$ cat config.mk
export PLATFORM = asap7
export DESIGN_NAME = multicycle_ctrl_flat
export DESIGN_NICKNAME = d
export VERILOG_FILES = /design/src/rtl/multicycle_ctrl_if.sv /design/src/rtl/multicycle_ctrl.sv /design/src/flat_wrapper.sv
export SDC_FILE = /design/constraint.sdc
export NUM_CORES = 1
export LEC_CHECK = 0
export ABC_AREA = 1
export BUFFER_PORTS_ARGS = -buffer_cell BUFx2_ASAP7_75t_R
export CAP_MARGIN = 10
export CORE_MARGIN = 1.5
export CORE_UTILIZATION = 40
export CORNER = TC
export CTS_CLUSTER_DIAMETER = 5
export CTS_CLUSTER_SIZE = 25
export DETAILED_ROUTE_END_ITERATION = 8
export PLACE_DENSITY_LB_ADDON = 0.2
export SYNTH_ARGS = -nofsm -noshare
export SYNTH_HDL_FRONTEND = slang
export SYNTH_SLANG_ARGS = --single-unit
$ cat constraint.sdc
# times in ps, capacitances in fF
create_clock -name clk -period 331 [get_ports clk]
set_input_delay 82.75 -clock clk [delete_from_list [all_inputs] [get_ports clk]]
set_output_delay 82.75 -clock clk [all_outputs]
set_load 5 [all_outputs]
$ cat src/rtl/multicycle_ctrl_if.sv
// Bundle between the multi-cycle main control FSM and the datapath/memory it sequences.
// master = controller side, slave = datapath/memory side.
interface multicycle_ctrl_if;
    logic        run;
    logic [31:0] instr;
    logic        mem_ready;
    logic        mem_req;
    logic        pc_write_en;
    logic        ir_write_en;
    logic        reg_write_en;
    logic        reg_dst;
    logic        alu_src;
    logic [2:0]  alu_ctrl;
    logic        mem_write_en;
    logic        mem_to_reg;
    logic        branch;
    logic        retired;
    logic        illegal;
    logic        mem_timeout;
    logic [3:0]  state_out;

    // Handshake: mem_req stays high until the cycle mem_ready is seen; that cycle completes the access.
    modport master (
        input  run, instr, mem_ready,
        output mem_req, pc_write_en, ir_write_en, reg_write_en, reg_dst, alu_src,
               alu_ctrl, mem_write_en, mem_to_reg, branch, retired, illegal,
               mem_timeout, state_out
    );

    modport slave (
        output run, instr, mem_ready,
        input  mem_req, pc_write_en, ir_write_en, reg_write_en, reg_dst, alu_src,
               alu_ctrl, mem_write_en, mem_to_reg, branch, retired, illegal,
               mem_timeout, state_out
    );
endinterface

$ cat src/rtl/multicycle_ctrl.sv
// Multi-cycle MIPS main control FSM (R-type, lw, sw, beq, addi) over a shared memory port.
// Optional memory-wait watchdog enabled by defining MC_CTRL_TIMEOUT_EN.
module multicycle_ctrl #(
    parameter int unsigned TIMEOUT_CYCLES = 16
) (
    input  logic              clk,
    input  logic              rst,
    multicycle_ctrl_if.master bus
);

    typedef enum logic [3:0] {
        IDLE   = 4'd0,
        FETCH  = 4'd1,
        DECODE = 4'd2,
        MEMADR = 4'd3,
        MEMRD  = 4'd4,
        MEMWB  = 4'd5,
        MEMWR  = 4'd6,
        EXEC   = 4'd7,
        ALUWB  = 4'd8,
        BRANCH = 4'd9,
        ADDIEX = 4'd10,
        ADDIWB = 4'd11,
        TRAP   = 4'd15
    } state_t;

    localparam logic [5:0] OP_RTYPE = 6'b000000;
    localparam logic [5:0] OP_LW    = 6'b100011;
    localparam logic [5:0] OP_SW    = 6'b101011;
    localparam logic [5:0] OP_BEQ   = 6'b000100;
    localparam logic [5:0] OP_ADDI  = 6'b001000;

    localparam logic [2:0] ALU_ADD = 3'b010;
    localparam logic [2:0] ALU_SUB = 3'b110;

`ifdef MC_CTRL_TIMEOUT_EN
    localparam bit TMO_EN = 1'b1;
`else
    localparam bit TMO_EN = 1'b0;
`endif

    localparam int unsigned CW = $clog2(TIMEOUT_CYCLES + 1);

    state_t      state, next;
    logic [5:0]  opcode, funct;
    logic        unused_instr_bits;
    logic        wait_st, tmo_hit;
    logic [CW-1:0] tmo_cnt;
    logic        illegal_q, timeout_q;

    logic        mem_req, reg_write_en, reg_dst, alu_src, mem_write_en;
    logic        mem_to_reg, branch, retired;
    logic [2:0]  alu_ctrl;
    state_t      end_next;

    assign opcode            = bus.instr[31:26];
    assign funct             = bus.instr[5:0];
    assign unused_instr_bits = ^bus.instr[25:6];

    function automatic logic funct_ok(input logic [5:0] f);
        case (f)
            6'b100000, 6'b100010, 6'b100100, 6'b100101, 6'b101010: funct_ok = 1'b1;
            default:                                               funct_ok = 1'b0;
        endcase
    endfunction

    function automatic logic [2:0] funct_alu(input logic [5:0] f);
        case (f)
            6'b100010: funct_alu = ALU_SUB;
            6'b100100: funct_alu = 3'b000;
            6'b100101: funct_alu = 3'b001;
            6'b101010: funct_alu = 3'b111;
            default:   funct_alu = ALU_ADD;
        endcase
    endfunction

    always_ff @(posedge clk or posedge rst) begin
        if (rst) state <= IDLE;
        else     state <= next;
    end

    // Watchdog: cleared on every state change, counts consecutive mem_ready=0 cycles while waiting.
    assign wait_st = (state == FETCH) || (state == MEMRD) || (state == MEMWR);
    assign tmo_hit = TMO_EN && wait_st && !bus.mem_ready && (tmo_cnt == CW'(TIMEOUT_CYCLES - 1));

    if (TMO_EN) begin : g_tmo
        always_ff @(posedge clk or posedge rst) begin
            if (rst)                            tmo_cnt <= '0;
            else if (state != next)             tmo_cnt <= '0;
            else if (wait_st && !bus.mem_ready) tmo_cnt <= tmo_cnt + 1'b1;
        end
    end else begin : g_no_tmo
        assign tmo_cnt = '0;
    end

    assign end_next = bus.run ? FETCH : IDLE;

    always_comb begin
        next         = state;
        mem_req      = 1'b0;
        reg_write_en = 1'b0;
        reg_dst      = 1'b0;
        alu_src      = 1'b0;
        alu_ctrl     = 3'b000;
        mem_write_en = 1'b0;
        mem_to_reg   = 1'b0;
        branch       = 1'b0;
        retired      = 1'b0;
        case (state)
            IDLE:   if (bus.run) next = FETCH;
            FETCH: begin
                mem_req = 1'b1;
                if (bus.mem_ready) next = DECODE;
            end
            DECODE: begin
                case (opcode)
                    OP_LW, OP_SW: next = MEMADR;
                    OP_RTYPE:     next = funct_ok(funct) ? EXEC : TRAP;
                    OP_BEQ:       next = BRANCH;
                    OP_ADDI:      next = ADDIEX;
                    default:      next = TRAP;
                endcase
            end
            MEMADR: begin
                alu_src  = 1'b1;
                alu_ctrl = ALU_ADD;
                next     = (opcode == OP_LW) ? MEMRD : MEMWR;
            end
            MEMRD: begin
                mem_req  = 1'b1;
                alu_src  = 1'b1;
                alu_ctrl = ALU_ADD;
                if (bus.mem_ready) next = MEMWB;
            end
            MEMWB: begin
                reg_write_en = 1'b1;
                mem_to_reg   = 1'b1;
                retired      = 1'b1;
                next         = end_next;
            end
            MEMWR: begin
                mem_req      = 1'b1;
                mem_write_en = 1'b1;
                alu_src      = 1'b1;
                alu_ctrl     = ALU_ADD;
                if (bus.mem_ready) begin
                    retired = 1'b1;
                    next    = end_next;
                end
            end
            EXEC:   begin
                alu_ctrl = funct_alu(funct);
                next     = ALUWB;
            end
            ALUWB: begin
                alu_ctrl     = funct_alu(funct);
                reg_write_en = 1'b1;
                reg_dst      = 1'b1;
                retired      = 1'b1;
                next         = end_next;
            end
            BRANCH: begin
                branch   = 1'b1;
                alu_ctrl = ALU_SUB;
                retired  = 1'b1;
                next     = end_next;
            end
            ADDIEX: begin
                alu_src  = 1'b1;
                alu_ctrl = ALU_ADD;
                next     = ADDIWB;
            end
            ADDIWB: begin
                alu_src      = 1'b1;
                alu_ctrl     = ALU_ADD;
                reg_write_en = 1'b1;
                retired      = 1'b1;
                next         = end_next;
            end
            TRAP:    next = TRAP;
            default: next = IDLE;
        endcase
        if (tmo_hit) next = TRAP;
    end

    always_ff @(posedge clk or posedge rst) begin
        if (rst) begin
            illegal_q <= 1'b0;
            timeout_q <= 1'b0;
        end else begin
            if (state == DECODE && next == TRAP) illegal_q <= 1'b1;
            if (tmo_hit)                         timeout_q <= 1'b1;
        end
    end

    assign bus.mem_req      = mem_req;
    assign bus.pc_write_en  = (state == FETCH) && bus.mem_ready;
    assign bus.ir_write_en  = (state == FETCH) && bus.mem_ready;
    assign bus.reg_write_en = reg_write_en;
    assign bus.reg_dst      = reg_dst;
    assign bus.alu_src      = alu_src;
    assign bus.alu_ctrl     = alu_ctrl;
    assign bus.mem_write_en = mem_write_en;
    assign bus.mem_to_reg   = mem_to_reg;
    assign bus.branch       = branch;
    assign bus.retired      = retired;
    assign bus.illegal      = illegal_q;
    assign bus.mem_timeout  = timeout_q & TMO_EN;
    assign bus.state_out    = state;

endmodule
$ cat src/flat_wrapper.sv
// flat-port wrapper written by rule: the top's interface ports become plain ports
module multicycle_ctrl_flat 
#(
    parameter int unsigned TIMEOUT_CYCLES = 16
)
  (clk, rst, bus_run, bus_instr, bus_mem_ready, bus_mem_req, bus_pc_write_en, bus_ir_write_en, bus_reg_write_en, bus_reg_dst, bus_alu_src, bus_alu_ctrl, bus_mem_write_en, bus_mem_to_reg, bus_branch, bus_retired, bus_illegal, bus_mem_timeout, bus_state_out);
  multicycle_ctrl_if bus_i ();
  input  logic clk;
  input  logic rst;
  input wire logic [$bits(bus_i.run)-1:0] bus_run;
  input wire logic [$bits(bus_i.instr)-1:0] bus_instr;
  input wire logic [$bits(bus_i.mem_ready)-1:0] bus_mem_ready;
  output wire logic [$bits(bus_i.mem_req)-1:0] bus_mem_req;
  output wire logic [$bits(bus_i.pc_write_en)-1:0] bus_pc_write_en;
  output wire logic [$bits(bus_i.ir_write_en)-1:0] bus_ir_write_en;
  output wire logic [$bits(bus_i.reg_write_en)-1:0] bus_reg_write_en;
  output wire logic [$bits(bus_i.reg_dst)-1:0] bus_reg_dst;
  output wire logic [$bits(bus_i.alu_src)-1:0] bus_alu_src;
  output wire logic [$bits(bus_i.alu_ctrl)-1:0] bus_alu_ctrl;
  output wire logic [$bits(bus_i.mem_write_en)-1:0] bus_mem_write_en;
  output wire logic [$bits(bus_i.mem_to_reg)-1:0] bus_mem_to_reg;
  output wire logic [$bits(bus_i.branch)-1:0] bus_branch;
  output wire logic [$bits(bus_i.retired)-1:0] bus_retired;
  output wire logic [$bits(bus_i.illegal)-1:0] bus_illegal;
  output wire logic [$bits(bus_i.mem_timeout)-1:0] bus_mem_timeout;
  output wire logic [$bits(bus_i.state_out)-1:0] bus_state_out;
  assign bus_i.run = bus_run;
  assign bus_i.instr = bus_instr;
  assign bus_i.mem_ready = bus_mem_ready;
  assign bus_mem_req = bus_i.mem_req;
  assign bus_pc_write_en = bus_i.pc_write_en;
  assign bus_ir_write_en = bus_i.ir_write_en;
  assign bus_reg_write_en = bus_i.reg_write_en;
  assign bus_reg_dst = bus_i.reg_dst;
  assign bus_alu_src = bus_i.alu_src;
  assign bus_alu_ctrl = bus_i.alu_ctrl;
  assign bus_mem_write_en = bus_i.mem_write_en;
  assign bus_mem_to_reg = bus_i.mem_to_reg;
  assign bus_branch = bus_i.branch;
  assign bus_retired = bus_i.retired;
  assign bus_illegal = bus_i.illegal;
  assign bus_mem_timeout = bus_i.mem_timeout;
  assign bus_state_out = bus_i.state_out;
  multicycle_ctrl #(.TIMEOUT_CYCLES(TIMEOUT_CYCLES)) u_core (.clk(clk), .rst(rst), .bus(bus_i));
endmodule
## Word-level counts from Yosys, hierarchy flattened

Index checks and enable logic that the tools add are counted.

- Register bits after elaboration: 5
- Latch bits: 0
- RAM bits: 0
- ROM bits: 0
- Bits of input ports: 36
- Output and inout port bits: 19
- Memories: 0

- Add/subtract/negate cells: 0
- $mul: 0
- Divide/modulo/power cells: 0
- $lt $le $gt $ge: 0
- Eq/ne operators: 22
- Shifts and indexed selects: 0
- Mux-type cells: 23
- Bitwise gates (word level): 0
- Reduce and logical (&&, ||, !) cells: 11

Operator list:

| cell | number |
|---|---|
| 6-bit equality test, second input constant | 7 |
| 4-bit case mux with 10 select lines | 1 |
| 4-bit equality test, second input constant | 6 |
| 4-bit 2-to-1 mux | 5 |
| 4-bit by 3-bit equality test with 1-bit output, second input constant | 4 |
| 4-bit case mux with 4 select lines | 1 |
| 1-bit 2-to-1 mux | 12 |
| 3-bit case mux with 4 select lines | 1 |
| 5-bit OR reduction | 2 |
| 3-bit case mux with 3 select lines | 1 |
| 4-bit by 2-bit equality test with 1-bit output, second input constant | 2 |
| 6-bit by 3-bit equality test with 1-bit output, second input constant | 1 |
| 6-bit by 4-bit equality test with 1-bit output, second input constant | 1 |
| 6-bit logical NOT | 1 |
| 3-bit OR reduction | 2 |
| 4-bit by 1-bit equality test with 1-bit output, second input constant | 1 |
| 4-bit logical NOT | 1 |
| 2-bit OR reduction | 2 |
| 4-bit OR reduction | 1 |
| 1-bit logical AND | 2 |
| 2-bit 2-to-1 mux | 1 |
| 1-bit case mux with 2 select lines | 1 |

## Logic depth before layout (Yosys ltp)

Gate-level depths: netlist of run 1.

- Depth in word-level cells: 10
- Gate-level depth with buffers: 8
- Mapped depth without buffers: 8

## Worst setup path after synthesis of run 1

Ideal clock, no wire load.

- Path type: register -> output
- From: register u_core.state[1], in the netlist u_core.bus.state_out[1]
- To: output port bus_retired
- Data arrival time: 241.7 ps
- Setup slack: 6.6 ps
- Cell stages (with the launch flop): 6
- Buffers on the path: 0
- Path through: DFFASRHQNx1 INVx4 NOR2x2 NAND2x1 OAI21x1 AO221x1

- Cells in the longest elaborated chain, start to end: 3

Ends and longest elaborated chain:

| what | RTL line | source |
|---|---|---|
| start: declaration | multicycle_ctrl.sv:44 | `state_t state, next;` |
| start signal: assignment | multicycle_ctrl.sv:79 | `else state <= next;` |
| 4-bit by 3-bit equality test with 1-bit output / 4-bit equality test (equally long branches) | multicycle_ctrl.sv:109 | `case (state)` |
| 4-bit OR reduction (no source line) | -- |  |
| 1-bit case mux with 2 select lines (*) | multicycle_ctrl.sv:109 |  |
| end: declaration | flat_wrapper.sv:23 | `output wire logic [$bits(bus_i.retired)-1:0] bus_retired;` |

Every way passes the cells marked *; elsewhere a longest branch is shown, timed or not.

## Worst setup path after layout of run 1

- From: register u_core.state[3], in the netlist u_core.bus.state_out[3]
- To: output port bus_alu_ctrl[1]

- Cells in the longest elaborated chain, start to end: 3

Ends and longest elaborated chain:

| what | RTL line | source |
|---|---|---|
| 4-bit by 2-bit equality test with 1-bit output, or another cell as far along | multicycle_ctrl.sv:109 |  |
| 5-bit OR reduction (no source line) / 2-bit OR reduction (equally long branches) | -- |  |
| 3-bit case mux with 3 select lines (*) | multicycle_ctrl.sv:109 |  |
| end: declaration | flat_wrapper.sv:19 | `output wire logic [$bits(bus_i.alu_ctrl)-1:0] bus_alu_ctrl;` |

Marks and branches as above.

==> results of run 1 <==
synth_stat cells:
cell          n
AO22x2        1
NOR3x1        1
NOR2x1       15
NAND3x1       3
AND3x2        2
NOR2x2        5
INVx1        18
NAND2x1      12
TIELOx1       1
AOI211x1      1
DFFASRHQNx1   5
OAI21x1       7
AO221x1       1
AND2x2        5
BUFx6f        2
AND3x1        7
AOI21x1       4
INVx2         3
AO21x1        2
OA21x2        3
INVx3         2
OR3x1         4
INVx4         2
NAND2x2       1
TIEHIx1       1
BUFx2         2
sequential cells by signal (all words and copies together) (netlist names):
signal and cells:
u_core.bus.state_out 4, u_core.bus.illegal 1
timing repair:
item	in CTS	in global routing
setup endpoints to repair	6	9
resized for setup	11	4
setup buffers	6	8
pin swaps	2	5
stage by stage:
stage | utilization (%) | setup slack, ps | hold WS, ps
after detailed placement | 54.99 | 8.155 | 56.15
after global placement | 54.99 | 7.659 | 55.18
after CTS | 59.56 | -15.25 | 52.87
final | 62.84 | -9.037 | 53.66
after floorplan | - | 6.555 | 53.71
after global routing | 62.84 | -17.63 | 54.13
where the power goes:
part           switching [mW]  internal, mW  total, mW
Clock                 0.00703        0.0121     0.0191
Combinational           0.161         0.111      0.272
Sequential            0.00718        0.0273     0.0345
Total                   0.175         0.150      0.325
metal layers:
layer | wire [um] | vias to the layer above
M2 | 88 | 521
M5 | 19 | 0
M1 | - | 440
M3 | 133 | 56
M7 | 0 | -
M4 | 18 | 21
M6 | 0 | 0
cells by family after synthesis:
family | synth area share (%)
buf+inv | 15.07
simple gates | 48.02
other cells | 0.7663
compound gates | 19.54
flops | 16.60
layout make-up:
| cell class | count | share of cell area (%) |
|---|---|---|
| clock buffers | 4 | 1.709 |
| inverters | 25 | 7.607 |
| multi-input cells | 74 | 47.52 |
| flip-flops and latches | 5 | 11.11 |
| well taps | 38 | 6.496 |
| tie cells | 6 | 1.538 |
| repair buffers | 50 | 24.02 |
how the worst max path moves through the flow:
stage                     slack [ps]               to                         startpoint  cells past startpoint
after detailed placement           8      bus_retired  u_core.bus.state_out[3]$_DFF_PP0_                      8
after global routing             -18  bus_alu_ctrl[1]  u_core.bus.state_out[3]$_DFF_PP0_                      7
after global placement             8      bus_retired  u_core.bus.state_out[3]$_DFF_PP0_                      8
after CTS                        -15      bus_retired  u_core.bus.state_out[1]$_DFF_PP0_                      6
final                             -9  bus_alu_ctrl[1]  u_core.bus.state_out[3]$_DFF_PP0_                      7
after floorplan                    7      bus_retired  u_core.bus.state_out[1]$_DFF_PP0_                      5
worst register-to-register path: cells and delay by family (launching register included):
family          cells  stage delay, ps
compound gates      2              45
flops               1              72
buf+inv             3              59
simple gates        3              67
==> impl_metrics.yaml, run 1 <==
grt:
  grt_pass1_vias: 1029
  grt_pass1_wl_um: 418
  globalRoutem2Util_pct: 7.983
  grt_max_degree: 8
  use_m4_pct: 2.205
  grt_overflow: 0
  grtUsagem3_pct: 10.23
  grt_util_all_layers_pct: 4.588
  grt.busiest_layer: "M3"
sta:
  hold_violations: 0
  rsz0062_at_grt: "true"
  max-slew-margin-rel_pct: 83.18
  post-route-period-util_pct: 102.7
  skew_ps: 1.380
  fin_setup_tns_ps: -16.77
  fin_ws_ps: -9.037
  report.final.slew_viol_count: 0
  finalCriticalPeriod_ps: 340.0
  final-setup-viol-count: 4
  fmax_mhz: 2941
  tightest_slew_ps: 53.82
floorplan:
  die_width_um: 8.342
  coreArea_um2: 27.15
  die_h_um: 8.342
  die_area_um2: 69.59
  initial_core_util_pct: 42.05
  boundaryPins: 55
  fp-row-count: 19
cells_and_area:
  seqCellArea_um2: 1.895
  fin_cells: 202
  synthToLayoutAreaGrowth_pct: 49.43
  final_layout_size_suffix_gt1_share_pct: 50.00
  nFillCells: 173
  antennaDiodeCount: 0
  design_area_um2: 17.06
  multi_input_area_um2: 8.106
  layout_commonest_cell: "BUFx2"
  final_nets: 201
  final_cell_mix: "BUFx2, BUFx3, INVx1"
worst_setup_path:
  worstSetupPathType: "reg2out"
  critPathBufInv: 3
  path_cells: "BUFx3 > NOR2x2 > AND3x4 > AOI211x1 > INVx2 > OR3x1 > BUFx3"
  cpMostUsedCell: "BUFx3"
  critPathTopFamily: "flip-flops"
  critPathMaxStageDelay_ps: 72
  critical_path_required_ps: 248
  critPathSlowestCell: "DFFASRHQNx1"
  startpoint_type: "register"
  reg2reg_setup_slack_ps: 70
  worstReg2RegStart: "u_core.bus.state_out[3]$_DFF_PP0_"
  arrival_ps: 257
  reg2regPathDepth: 8
  cp-end-kind: "output port"
  rr_endpoint: "u_core.bus.illegal$_DFFE_PP0P_"
  crit_fanout: 3
min_path:
  hold_path.class: "in2async"
route:
  drt_pass1_iterations: 2
  wirelength_um: 260
  routed_via_density: 5.139
  wire_per_inst_um: 1.287
  final_antenna_net_count: 0
  drt-initial-drc-count: 3
  drcViolationCount: 0
  num_vias: 1038
clocking:
  cts_hold_buffers: 0
  clockBufferDepth: 2
  clkLatencyLatePin_ps: 35
  cts_root_buffer: "BUFx2"
  path_clk_slew_ps: 12
  cts-buffers-inserted: 3
  htree_levels: 1
  cts_tree: "built"
  cts.sinks: 5
yosys:
  ys_seq_area_share_pct: 16.60
  synth.ff_latch_count: 5
  synthDominantCellAreaShare_pct: 16.60
  synthTopCellsByArea: "DFFASRHQNx1, NOR2x1, NAND2x1"
  ys_types: 26
  synth_top_cell_by_area: "DFFASRHQNx1"
  postSynthCellCount: 110
  synth_area_um2: 11.42
  synth_warnings: 1
  avgSynthCellArea_um2: 0.1038
pwr:
  total_power_uw: 325.3
  peakVddDrop_mv: 8.941
  p_leak_nw: 15.84
  power.density_mw_per_mm2: 19070
flow_run:
  drv_cap: 0
placement:
  place_area_um2: 14.93
  dp_hpwl_um: 223.8
  gp_congestion: 0.4783
  post-place-cells: 184
  numPortBuffers: 33
outcome:
  outcome: "finished, violations left"
  violations: "negative setup slack"
No activity file was read; power rests on OpenSTA's default activity.
==> run 2: changes to the inputs <==
--- a/config.mk
+++ b/config.mk
@@ -8,13 +8,12 @@
 export ABC_AREA = 1
 export BUFFER_PORTS_ARGS = -buffer_cell BUFx2_ASAP7_75t_R
 export CAP_MARGIN = 10
-export CORE_MARGIN = 1.5
 export CORE_UTILIZATION = 40
 export CORNER = TC
 export CTS_CLUSTER_DIAMETER = 5
 export CTS_CLUSTER_SIZE = 25
 export DETAILED_ROUTE_END_ITERATION = 8
-export PLACE_DENSITY_LB_ADDON = 0.2
+export PLACE_DENSITY = 0.74
 export SYNTH_ARGS = -nofsm -noshare
 export SYNTH_HDL_FRONTEND = slang
 export SYNTH_SLANG_ARGS = --single-unit
==> constraint.sdc (replaced) <==
# times in ps, capacitances in fF
create_clock -name clk -period 420 [get_ports clk]
set_input_delay 105 -clock clk [delete_from_list [all_inputs] [get_ports clk]]
set_output_delay 105 -clock clk [all_outputs]
set_load 5 [all_outputs]
==> run 2 against run 1 <==
Compared with the run above:
- the run now ends clean
- flip-flop and latch count is the same
- clock skew up 0.16 ps
- design area fell by 12%
- sequential power is 1% higher
- final cell count down 8.4%
- hold slack improved by 2.9 ps
- core utilization down 7.7 points
- via count fell by 9.0%
- highest routed layer unchanged
==> impl_metrics.yaml, run 2 (same netlist as run 1, synthesis figures left out) <==
outcome:
  outcome: "complete, no violations"
sta:
  hold_violations: 0
  finalCriticalPeriod_ps: 386.2
  final-setup-viol-count: 0
  fin_setup_tns_ps: 0
  rsz0062_at_grt: "false"
  max-slew-margin-rel_pct: 73.81
  skew_ps: 1.542
  fmax_mhz: 2590
  report.final.slew_viol_count: 0
  post-route-period-util_pct: 91.94
  tightest_slew_ps: 83.81
route:
  wire_per_inst_um: 1.184
  drt-initial-drc-count: 9
  m2_length_um: 70
  m3_length_um: 106
  wirelength_um: 219
  routed_via_density: 5.108
  num_vias: 945
  route.m4.wl_um: 27
  final_antenna_net_count: 0
  drcViolationCount: 0
  drt_pass1_iterations: 2
cells_and_area:
  fin_cells: 185
  nFillCells: 159
  final_nets: 184
  antennaDiodeCount: 0
  final_cell_mix: "BUFx2, INVx1, NOR2x1"
  layout_commonest_cell: "BUFx2"
  largest_reg_flops: 4
  fin_util_pct: 55.10
  design_area_um2: 14.96
  final_layout_size_suffix_gt1_share_pct: 41.50
  synthToLayoutAreaGrowth_pct: 31.04
floorplan:
  fp-row-count: 19
  die_width_um: 7.342
  boundaryPins: 55
  initial_core_util_pct: 42.05
  die_area_um2: 53.91
  coreArea_um2: 27.15
  die_h_um: 7.342
clocking:
  clkLatencyLatePin_ps: 35
  cts_tree: "built"
  clockBufferDepth: 2
  cts-buffers-inserted: 3
  cts.sinks: 5
  cts_hold_buffers: 0
  post-cts-setup-buffers: 0
  cts.repair.resized: 0
  path_clk_slew_ps: 11
  cts_root_buffer: "BUFx2"
  htree_levels: 1
pwr:
  power.density_mw_per_mm2: 14230
  total_power_uw: 212.9
  p_leak_nw: 12.19
  peakVddDrop_mv: 6.420
grt:
  grt_overflow: 0
  grt_pass1_wl_um: 377
  grt_pass1_vias: 953
  grt_util_all_layers_pct: 5.316
  grt_max_degree: 8
min_path:
  holdPathEnd: "u_core.bus.illegal$_DFFE_PP0P_"
  hold_path_startpoint: "u_core.bus.illegal$_DFFE_PP0P_"
  hold_path_depth: 1
  hold_path.class: "reg2reg"
worst_setup_path:
  crit_fanout: 7
  arrival_ps: 281
  cp-end-kind: "output port"
  reg2regPathDepth: 6
  rr_endpoint: "u_core.bus.illegal$_DFFE_PP0P_"
  worstSetupPathType: "reg2out"
  startpoint_type: "register"
  crit_start: "u_core.bus.state_out[0]$_DFF_PP0_"
  critical_path_required_ps: 315
  worstReg2RegStart: "u_core.bus.state_out[0]$_DFF_PP0_"
  reg2reg_setup_slack_ps: 168
placement:
  gp_congestion: 0.4688
  numPortBuffers: 33
  place_area_um2: 14.67
  dp_hpwl_um: 204.2
  post-place-cells: 181
flow_run:
  drv_cap: 0
==> run 2: critical path: stages, from the launching register on <==
cell and delay [ps]:
DFFASRHQNx1 90, NOR2x1 37, AND2x2 37, NOR2x2 13
NOR2x1 10, OR3x1 29, BUFx2 27
==> run 2: area by class of cell <==
class                   instances  area, um^2  share of cell area [%]
well taps                      38       1.108                   7.407
clock buffers                   4      0.2916                   1.949
multi-input cells              74       7.713                   51.56
inverters                      25       1.283                   8.577
flip-flops and latches          5       1.895                   12.67
tie cells                       6      0.2624                   1.754
repair buffers                 33       2.406                   16.08
==> run 2: through the flow <==
stage | setup WS [ps] | hold slack (ps)
detailed placement | 57.55 | 57.15
floorplan | 73.31 | 53.71
CTS | 33.09 | 56.79
global placement | 59.49 | 55.48
finish | 33.84 | 56.60
global route | 22.00 | 58.50
==> run 2: how the worst max path moves through the flow <==
stage,slack (ps),cells after the start,to
after floorplan,73,5,bus_retired
after global placement,59,7,bus_alu_ctrl[0]
after detailed placement,58,7,bus_alu_ctrl[1]
after CTS,33,8,bus_retired
after global routing,22,8,bus_retired
final,34,6,bus_alu_ctrl[1]
==> run 2: layer usage <==
layer  part of all wire, %  vias up  GRT usage (%)
M1                       -      406              -
M2                      32      463          9.617
M3                      48       58          11.51
M4                      12       18          2.576
M5                     7.3        0          2.140
M6                       0        0              0
M7                       0        -              0
==> run 2: where the power goes <==
part | switching, mW | internal [mW]
Combinational | 0.106 | 0.0566
Clock | 0.00542 | 0.00951
Sequential | 0.0135 | 0.0216
Total | 0.125 | 0.0877
